### config.mk
export PLATFORM = asap7
export DESIGN_NAME = piso_sel_serializer
export DESIGN_NICKNAME = d
export VERILOG_FILES = /design/src/rtl/piso_pkg.sv /design/src/rtl/sel_bit_mux.sv /design/src/rtl/piso_sel_serializer.sv
export SDC_FILE = /design/constraint.sdc
export NUM_CORES = 1
export LEC_CHECK = 0
export ABC_AREA = 0
export BUFFER_PORTS_ARGS = -buffer_cell BUFx2_ASAP7_75t_R
export CAP_MARGIN = 20
export CORE_UTILIZATION = 57
export CORNER = TC
export CTS_CLUSTER_SIZE = 24
export DETAILED_ROUTE_END_ITERATION = 10
export HOLD_SLACK_MARGIN = 12.0
export PLACE_DENSITY = 0.85
export SLEW_MARGIN = 20
export SYNTH_ARGS = -nofsm -noshare
export SYNTH_HDL_FRONTEND = slang
export SYNTH_HIERARCHICAL = 1
export SYNTH_MINIMUM_KEEP_SIZE = 0
export SYNTH_SLANG_ARGS = --single-unit
### constraint.sdc
# times in ps, capacitances in fF
create_clock -name clk -period 599 [get_ports clk]
set_input_delay 119.8 -clock clk [delete_from_list [all_inputs] [get_ports clk]]
set_output_delay 119.8 -clock clk [all_outputs]
set_load 5 [all_outputs]
### src/rtl/piso_pkg.sv
// Shared types and defaults for the PISO select serializer.
package piso_pkg;

  typedef enum logic [1:0] {
    IDLE   = 2'd0,
    SHIFT  = 2'd1,
    PARITY = 2'd2
  } state_e;

  localparam int unsigned DEFAULT_WIDTH = 8;

endpackage

### src/rtl/sel_bit_mux.sv
// Combinational WIDTH:1 bit mux: picks data[sel].
module sel_bit_mux #(
  parameter  int unsigned WIDTH = 8,
  localparam int unsigned SEL_W = $clog2(WIDTH)
) (
  input  logic [WIDTH-1:0] data,
  input  logic [SEL_W-1:0] sel,
  output logic             bit_o
);

  always_comb begin
    bit_o = data[sel];
  end

endmodule

### src/rtl/piso_sel_serializer.sv
// Parallel-in/serial-out stage that drives the 8:1 mux select and emits data[sel] LSB first.
// Optional macro SERIAL_PARITY_EN appends one even-parity beat after the data bits.
module piso_sel_serializer
  import piso_pkg::*;
#(
  parameter  int unsigned WIDTH = DEFAULT_WIDTH,
  localparam int unsigned SEL_W = $clog2(WIDTH)
) (
  input  logic             clk,
  input  logic             rst_n,
  input  logic             load_valid,
  input  logic [WIDTH-1:0] load_data,
  output logic             load_ready,
  input  logic             ser_ready,
  output logic             ser_valid,
  output logic             ser_out,
  output logic             ser_last,
  output logic [SEL_W-1:0] sel,
  output logic             busy
);

  localparam logic [SEL_W-1:0] SEL_MAX = SEL_W'(WIDTH - 1);

  state_e             state_q, state_d;
  logic [SEL_W-1:0]   sel_q, sel_d;
  logic [WIDTH-1:0]   data_q, data_d;
  logic               mux_bit;

  sel_bit_mux #(.WIDTH(WIDTH)) u_sel_bit_mux (
    .data  (data_q),
    .sel   (sel_q),
    .bit_o (mux_bit)
  );

  always_ff @(posedge clk or negedge rst_n) begin
    if (!rst_n) begin
      state_q <= IDLE;
      sel_q   <= '0;
      data_q  <= '0;
    end else begin
      state_q <= state_d;
      sel_q   <= sel_d;
      data_q  <= data_d;
    end
  end

  always_comb begin
    ser_valid = 1'b0;
    ser_out   = 1'b0;
    ser_last  = 1'b0;
    unique case (state_q)
      SHIFT: begin
        ser_valid = 1'b1;
        ser_out   = mux_bit;
`ifdef SERIAL_PARITY_EN
        ser_last  = 1'b0;
`else
        ser_last  = (sel_q == SEL_MAX);
`endif
      end
      PARITY: begin
        ser_valid = 1'b1;
        ser_out   = ^data_q;
        ser_last  = 1'b1;
      end
      default: ;
    endcase
  end

  always_comb begin
    busy       = (state_q != IDLE);
    sel        = sel_q;
    load_ready = (state_q == IDLE) | (ser_valid & ser_ready & ser_last);
  end

  // A load on the final-beat handshake overrides the return to IDLE, so words chain with no gap.
  always_comb begin
    state_d = state_q;
    sel_d   = sel_q;
    data_d  = data_q;
    unique case (state_q)
      SHIFT: begin
        if (ser_ready) begin
          if (sel_q == SEL_MAX) begin
`ifdef SERIAL_PARITY_EN
            state_d = PARITY;
`else
            state_d = IDLE;
`endif
          end else begin
            sel_d = sel_q + 1'b1;
          end
        end
      end
      PARITY: begin
        if (ser_ready) state_d = IDLE;
      end
      default: ;
    endcase
    if (load_valid && load_ready) begin
      data_d  = load_data;
      sel_d   = '0;
      state_d = SHIFT;
    end
  end

endmodule
==> flow_summary.toml, run 1 <==
[power_and_ir_drop]
p_leak_nw = 7.86
ir_drop_v = 0.00384
p_per_area_nw_per_um2 = 11600

[floorplan]
dieArea_um2 = 40.3
core_um2 = 17.5
io_pins = 20
fp.dieH_um = 6.35
start_util = 0.617
die_w_um = 6.35
rows = 15

[clock_network]
cts_resized = 0
cts_sinks = 12
clockRootBuffer = "BUFx2"
cts_buffers = 3
holdBufCountCts = 0
htreeDepth = 1
clock_latency_ps = 40
path_clk_slew_ps = 21
cts_tree = "done"
post-cts-setup-buffer-count = 0
cts.path.max_buffers = 2

[synth]
syn_area_um2 = 10.8
ys.warnings.count = 33
ys_seq_area_frac = 0.422
synthesis.instances = 83
synthDistinctLibCells = 23
ys_seq_elements = 12
synth.avg_cell_area_um2 = 0.130

[grt]
grt_pass1_vias = 832
gr-total-overflow = 0
grt_pass1_wl_um = 343
grtUsageTotal = 0.0648
grt_max_degree = 13

[route]
wl_m3_um = 91
m4_length_um = 21
detail-route-antenna-nets = 0
drt-total-wl_um = 194
vias = 824
viasPerCell = 5.76
drc = 0
drtPass1Iterations = 2
m2Wirelength_um = 70
drtIter0Drc = 22
wl_per_cell_um = 1.36

[cells_and_area]
diodes = 0
fill_cells = 112
fin_util = 0.769
layout.nets = 127
final_layout_size_suffix_gt1_frac = 0.345
area_growth_pct = 24.7
layout_commonest_cell = "BUFx2"
layout_common_cells = "22 x BUFx2, 18 x INVx1, 12 x DFFASRHQNx1, 12 x TIEHIx1, 9 x NOR2x1"
stdcell_area_um2 = 13.5

[critical_path]
cp-startpoint = "sel[1]"
critPathLaunchType = "register"
endpoint_kind = "primary output"
r2r-start = "sel[1]"
crit_arrival_ps = 328
crit_fanout = 12
required_ps = 479
crit_type = "register to primary output"

[flow_run]
max_cap_viol_count = 0

[sta]
worst_slew_pin_slew_ps = 88.3
rsz0062_at_grt = "no"
clock.fmax_ghz = 2.23
hold_ws_ps = 77.0
hold_violations = 0
finalSetupTns_ps = 0
finalCriticalPeriod_ps = 448
setup_violations = 0
fin_skew_ps = 2.36
period_share = 0.748
max-slew-margin-rel = 0.724
finalMaxSlewViolations = 0

[worst_hold_path]
hold_path.class = "input pin to async pin"

[outcome]
status = "finished clean"

[placed_design]
dp.final_hpwl_um = 151
dpl_cell_area_um2 = 13.2
port-buffer-count = 19
gp_congestion = 0.484
==> per-stage QoR <==
step | total power, mW | setup slack, ps | std cells
floorplan | 0.130 | 201 | 94
global placement | 0.143 | 204 | 140
detailed placement | 0.144 | 200 | 140
CTS | 0.157 | 152 | 143
global route | 0.162 | 142 | 143
finish | 0.156 | 151 | 143
==> registers in the layout (all words and copies together) (netlist names) <==
signal,flops
data_q,8
state_q,1
sel,3
==> path summary, 6_finish.rpt <==
path	slack [ps]	depth (start not counted)	endpoint
worst max-delay path	151	7	ser_out
worst min-delay path	77	1	sel[0]
worst max register to register	373	3	sel[2]
worst min register to register	77	2	data_q[2]
max in group asynchronous	505	1	data_q[5]
min in group clk	77	2	data_q[2]
==> report_power, final <==
group | internal, mW | total (mW) | switching, mW
clock network | 0.00517 | 0.0125 | 0.00734
logic | 0.0420 | 0.0917 | 0.0497
registers | 0.0401 | 0.0518 | 0.0116
==> critical path, cell delays in order (launching register included) <==
cell	delay (ps)
DFFASRHQNx1	80
INVx1	56
NAND2x1	16
OA211x2	39
OR3x1	36
NAND2x2	14
AND2x2	20
BUFx2	26
==> routing by layer <==
metal / vias to the layer above / part of all wire / global-route usage
M1: 329 / - / -
M2: 424 / 0.36 / 0.144
M3: 57 / 0.47 / 0.115
M4: 14 / 0.11 / 0.0247
M5: 0 / 0.057 / 0.0379
M6: 0 / 0 / 0
M7: - / 0 / 0
==> synth_stat cells, drive strengths merged <==
| library cell | n | area (µm²) |
|---|---|---|
| OR4 | 1 | 0.102 |
| INV | 21 | 0.977 |
| OA21 | 2 | 0.204 |
| OA211 | 4 | 0.467 |
| AO31 | 1 | 0.233 |
| NOR2 | 9 | 0.787 |
| OR5 | 1 | 0.117 |
| NAND2 | 8 | 0.758 |
| DFFASRHQN | 12 | 4.55 |
| OA31 | 1 | 0.219 |
| AO33 | 1 | 0.146 |
| AO21 | 3 | 0.262 |
| OA22 | 1 | 0.146 |
| BUF | 3 | 0.292 |
| TIEHI | 1 | 0.0437 |
| AND2 | 2 | 0.175 |
| OR3 | 3 | 0.262 |
| AND4 | 1 | 0.117 |
| AO32 | 8 | 0.933 |
==> logic make-up (layout without fill, tap and decap cells) <==
group / after synthesis / after routing / share of synthesized area
compound gates: 21 / 21 / 0.242
buf+inv: 24 / 43 / 0.118
flops: 12 / 12 / 0.422
other cells: 1 / 12 / 0.00405
simple gates: 25 / 25 / 0.215
==> cell type report <==
cell class              instances  area (µm²)  area share
clock buffers                   3       0.219      0.0163
well taps                      30       0.875      0.0650
repair buffers                 19        1.39       0.103
inverters                      21       0.977      0.0726
flip-flops and latches         12        4.55       0.338
tie cells                      12       0.525      0.0390
multi-input cells              46        4.93       0.366
(Power assumes the default switching activity.)
==> run 2, diff against run 1 <==
--- a/config.mk
+++ b/config.mk
@@ -8,12 +8,12 @@
 export ABC_AREA = 0
 export BUFFER_PORTS_ARGS = -buffer_cell BUFx2_ASAP7_75t_R
 export CAP_MARGIN = 20
-export CORE_UTILIZATION = 57
+export CORE_UTILIZATION = 53
 export CORNER = TC
 export CTS_CLUSTER_SIZE = 24
 export DETAILED_ROUTE_END_ITERATION = 10
 export HOLD_SLACK_MARGIN = 12.0
-export PLACE_DENSITY = 0.85
+export PLACE_DENSITY = 0.8
 export SLEW_MARGIN = 20
 export SYNTH_ARGS = -nofsm -noshare
 export SYNTH_HDL_FRONTEND = slang
==> constraint.sdc (replaced) <==
# times in ps, capacitances in fF
create_clock -name clk -period 445 [get_ports clk]
set_input_delay 89 -clock clk [delete_from_list [all_inputs] [get_ports clk]]
set_output_delay 89 -clock clk [all_outputs]
set_load 5 [all_outputs]
==> flow_summary.toml, run 2 (synthesis results as in run 1) <==
[outcome]
status = "finished clean"

[clock_network]
cts.path.max_buffers = 2
cts_tree = "done"
cts_buffers = 3
clock_latency_ps = 42
htreeDepth = 1
post-cts-setup-buffer-count = 0
holdBufCountCts = 0
clockRootBuffer = "BUFx2"
cts_resized = 0
path_clk_slew_ps = 23
cts_sinks = 12

[placed_design]
dpl_cell_area_um2 = 13.3
port-buffer-count = 19
gp_congestion = 0.475
dp.final_hpwl_um = 145

[floorplan]
rows = 16
dieArea_um2 = 42.4
die_w_um = 6.51
core_um2 = 19.4
io_pins = 20
fp.dieH_um = 6.51
start_util = 0.557

[sta]
period_share = 0.951
clock.fmax_ghz = 2.36
fin_skew_ps = 2.39
finalCriticalPeriod_ps = 423
finalSetupTns_ps = 0
setup_violations = 0
worst_slew_pin_slew_ps = 90.8
hold_violations = 0
finalMaxSlewViolations = 0
max-slew-margin-rel = 0.716
rsz0062_at_grt = "no"

[route]
drt-total-wl_um = 193
vias = 852
wl_per_cell_um = 1.32
drtPass1Iterations = 2
drtIter0Drc = 28
viasPerCell = 5.84
drc = 0
detail-route-antenna-nets = 0

[critical_path]
cpPeakStageDelay_ps = 81
r2r-start = "sel[1]"
reg2reg_slack_ps = 218
rr_endpoint = "sel[2]"
path_cells = "INVx1, NAND2x1, OA211x2, OR3x1, NAND2x2, AND2x2, BUFx2"
r2r_cells = 3
endpoint_kind = "primary output"
critPathLaunchType = "register"
crit_type = "register to primary output"
required_ps = 356
crit_arrival_ps = 334
crit_buf_inv = 2
crit_family = "simple AND/OR/NAND/NOR gates"
crit_fanout = 12
slowest_stage = "DFFASRHQNx1"

[grt]
gr-total-overflow = 0
grt_pass1_wl_um = 335
grt_max_degree = 13
grt_pass1_vias = 857
grtUsageTotal = 0.0632

[cells_and_area]
layout_commonest_cell = "BUFx2"
fill_cells = 121
layout_common_cells = "22 x BUFx2, 18 x INVx1, 12 x DFFASRHQNx1, 12 x TIEHIx1, 9 x NOR2x1"
diodes = 0
layout.nets = 127
area_growth_pct = 26.9
largest_reg_flops = 8
multi_input_area_um2 = 4.93
regMostFlops = "data_q"
fin_util = 0.707
final_layout_size_suffix_gt1_frac = 0.351
stdcell_area_um2 = 13.7
seq_area_um2 = 4.55

[power_and_ir_drop]
pwr-share-seq = 0.319
total_power_mw = 0.218
p_int_mw = 0.125
ir_drop_v = 0.00452
p_comb_frac = 0.564
p_leak_nw = 8.10
swShare = 0.429
power_frac_clock = 0.117
p_per_area_nw_per_um2 = 16000
p_sw_mw = 0.0936

[worst_hold_path]
hold_path.class = "input pin to async pin"

[flow_run]
max_cap_viol_count = 0
## run 2: final cells by class
type,count,area share
flip-flops and latches,12,0.332
clock buffers,4,0.0288
inverters,21,0.0714
multi-input cells,46,0.360
repair buffers,19,0.101
well taps,32,0.0682
tie cells,12,0.0383
## run 2: stage by stage
stage | hold WS, ps | setup WS (ps) | cells
3_3_place_gp | 77.5 | 81.1 | 142
6_report | 44.0 | 21.7 | 146
3_5_place_dp | 77.6 | 74.2 | 142
2_1_floorplan | 67.8 | 78.3 | 94
4_1_cts | 44.7 | 23.7 | 146
5_1_grt | 44.6 | 11.0 | 146
## run 2: how the worst max path moves through the flow
stage	start	endpoint	cells after the start
6_report	sel[1]	ser_out	7
3_3_place_gp	sel[1]	ser_out	7
4_1_cts	sel[1]	ser_out	7
2_1_floorplan	sel[1]	ser_out	7
3_5_place_dp	sel[1]	ser_out	7
5_1_grt	sel[1]	ser_out	7
## run 2: power by group through the flow
stage,registers (mW),clock network (mW),logic (mW)
after global placement,0.0700,0,0.123
after detailed placement,0.0705,0,0.123
final,0.0698,0.0255,0.123
after floorplan,0.0689,0,0.106
after global routing,0.0710,0.0265,0.130
after CTS,0.0698,0.0255,0.124
## run 2: metal layers
layer	track usage	wire, µm	vias to the layer above
M2	0.130	65	435
M7	0	0	-
M3	0.119	87	72
M1	-	-	330
M5	0.0348	11	0
M4	0.0290	28	15
M6	0	0	0
==> run 3, diff against run 2 <==
--- a/config.mk
+++ b/config.mk
@@ -6,14 +6,13 @@
 export NUM_CORES = 1
 export LEC_CHECK = 0
 export ABC_AREA = 0
-export BUFFER_PORTS_ARGS = -buffer_cell BUFx2_ASAP7_75t_R
+export BUFFER_PORTS_ARGS = -buffer_cell BUFx3_ASAP7_75t_R
 export CAP_MARGIN = 20
-export CORE_UTILIZATION = 53
+export CORE_UTILIZATION = 30
 export CORNER = TC
 export CTS_CLUSTER_SIZE = 24
 export DETAILED_ROUTE_END_ITERATION = 10
 export HOLD_SLACK_MARGIN = 12.0
-export PLACE_DENSITY = 0.8
 export SLEW_MARGIN = 20
 export SYNTH_ARGS = -nofsm -noshare
 export SYNTH_HDL_FRONTEND = slang
==> flow_summary.toml, run 3 (synthesis results as in run 1) <==
[critical_path]
endpoint = "ser_out"
crit_arrival_ps = 323
crit_buf_inv = 2
critPathLaunchType = "register"
rr_endpoint = "sel[2]"
required_ps = 356
slowest_stage = "DFFASRHQNx1"
r2r-start = "sel[1]"
cpPeakStageDelay_ps = 80
cp-startpoint = "sel[1]"
endpoint_kind = "primary output"
crit_fanout = 12
cp.depth = 7
reg2reg_slack_ps = 219
crit_type = "register to primary output"
path_cells = "INVx1, NAND2x1, OA211x2, OR3x1, NAND2x2, AND2x2, BUFx3"
crit_family = "simple AND/OR/NAND/NOR gates"
r2r_cells = 3

[cells_and_area]
final_layout_size_suffix_gt1_frac = 0.345
layout_commonest_cell = "BUFx3"
seq_area_um2 = 4.55
diodes = 0
layout.nets = 127
layout_common_cells = "19 x BUFx3, 18 x INVx1, 12 x DFFASRHQNx1, 12 x TIEHIx1, 9 x NOR2x1"
area_growth_pct = 30.5
fill_cells = 198
regMostFlops = "data_q"
layoutNonFillerInstCount = 155
largest_reg_flops = 8
stdcell_area_um2 = 14.1
multi_input_area_um2 = 4.93

[grt]
grt_pass1_vias = 827
grtUsageTotal = 0.0414
grt_pass1_wl_um = 344
gr-total-overflow = 0
grt_max_degree = 13

[placed_design]
dp.final_hpwl_um = 156
port-buffer-count = 19
gp_congestion = 0.457
pre_cts_slack_ps = 80.3
dp.cells = 152
dpl_cell_area_um2 = 13.9

[floorplan]
io_pins = 20
die_w_um = 8.00
start_util = 0.320
dieArea_um2 = 63.9
core_um2 = 33.7
rows = 21
fp.dieH_um = 8.00

[outcome]
status = "finished clean"

[flow_run]
max_cap_viol_count = 0

[sta]
finalSetupTns_ps = 0
worst_slew_pin_slew_ps = 89.1
finalCriticalPeriod_ps = 412
fin_skew_ps = 2.62
fin_ws_ps = 33.2
finalMaxSlewViolations = 0
setup_violations = 0
hold_violations = 0
rsz0062_at_grt = "no"
clock.fmax_ghz = 2.43
period_share = 0.925
max-slew-margin-rel = 0.722

[power_and_ir_drop]
p_per_area_nw_per_um2 = 15200
ir_drop_v = 0.00212
total_power_mw = 0.214
p_leak_nw = 8.58

[clock_network]
clockRootBuffer = "BUFx2"
holdBufCountCts = 0
htreeDepth = 1
cts_buffers = 3
cts.path.max_buffers = 2
cts_sinks = 12
cts_resized = 0
cts_tree = "done"
clock_latency_ps = 40
path_clk_slew_ps = 22
post-cts-setup-buffer-count = 0

[route]
vias = 813
viasPerCell = 5.25
detail-route-antenna-nets = 0
drt-total-wl_um = 200
drc = 0
drtIter0Drc = 9
drtPass1Iterations = 2
wl_per_cell_um = 1.29

[worst_hold_path]
hold_path.class = "input pin to async pin"
-- run 3: cell types whose count changed in the layout (fill, tap and decap cells not counted), sizes merged --
cell	change
BUF	-1
-- run 3: metal layers --
metal	up-vias	track usage	wire, µm
M3	49	0.0702	89
M4	15	0.0132	17
M5	0	0.0290	15
M2	420	0.0943	78
M7	-	0	0
M1	329	-	-
M6	0	0	0
-- run 3: worst reg2reg max path: stages, from the launching register on --
cell,delay [ps]
DFFASRHQNx1,80
INVx1,57
AND4x2,50
OA22x2,24
-- run 3: stage by stage --
| stage | util | hold slack, ps |
|---|---|---|
| finish | 0.418 | 40.6 |
| floorplan | - | 67.8 |
| global route | 0.418 | 39.7 |
| detailed placement | 0.412 | 77.8 |
| global placement | 0.412 | 77.5 |
| CTS | 0.418 | 40.9 |
-- run 3: how the worst min path moves through the flow --
stage	from	end	slack, ps	cells past startpoint
after CTS	rst_n	sel[2]	41	1
after global placement	data_q[6]	data_q[6]	78	2
final	rst_n	sel[0]	41	1
after global routing	rst_n	sel[2]	40	1
after detailed placement	data_q[7]	data_q[7]	78	2
after floorplan	rst_n	data_q[0]	68	0
-- run 3: where the power goes --
part / internal (mW) / total, mW / switching [mW] / leakage, nW
clock: 0.00697 / 0.0168 / 0.00981 / 0.205
combinational: 0.0613 / 0.128 / 0.0665 / 6.24
sequential: 0.0540 / 0.0696 / 0.0156 / 2.14
total: 0.122 / 0.214 / 0.0919 / 8.58
-- run 3: cell type report --
cell class,count,area share
Clock buffer,3,0.0155
Inverter,21,0.0694
Multi-Input combinational cell,46,0.350
Sequential cell,12,0.323
Tap cell,42,0.0870
Tie cell,12,0.0373
Timing Repair Buffer,19,0.118
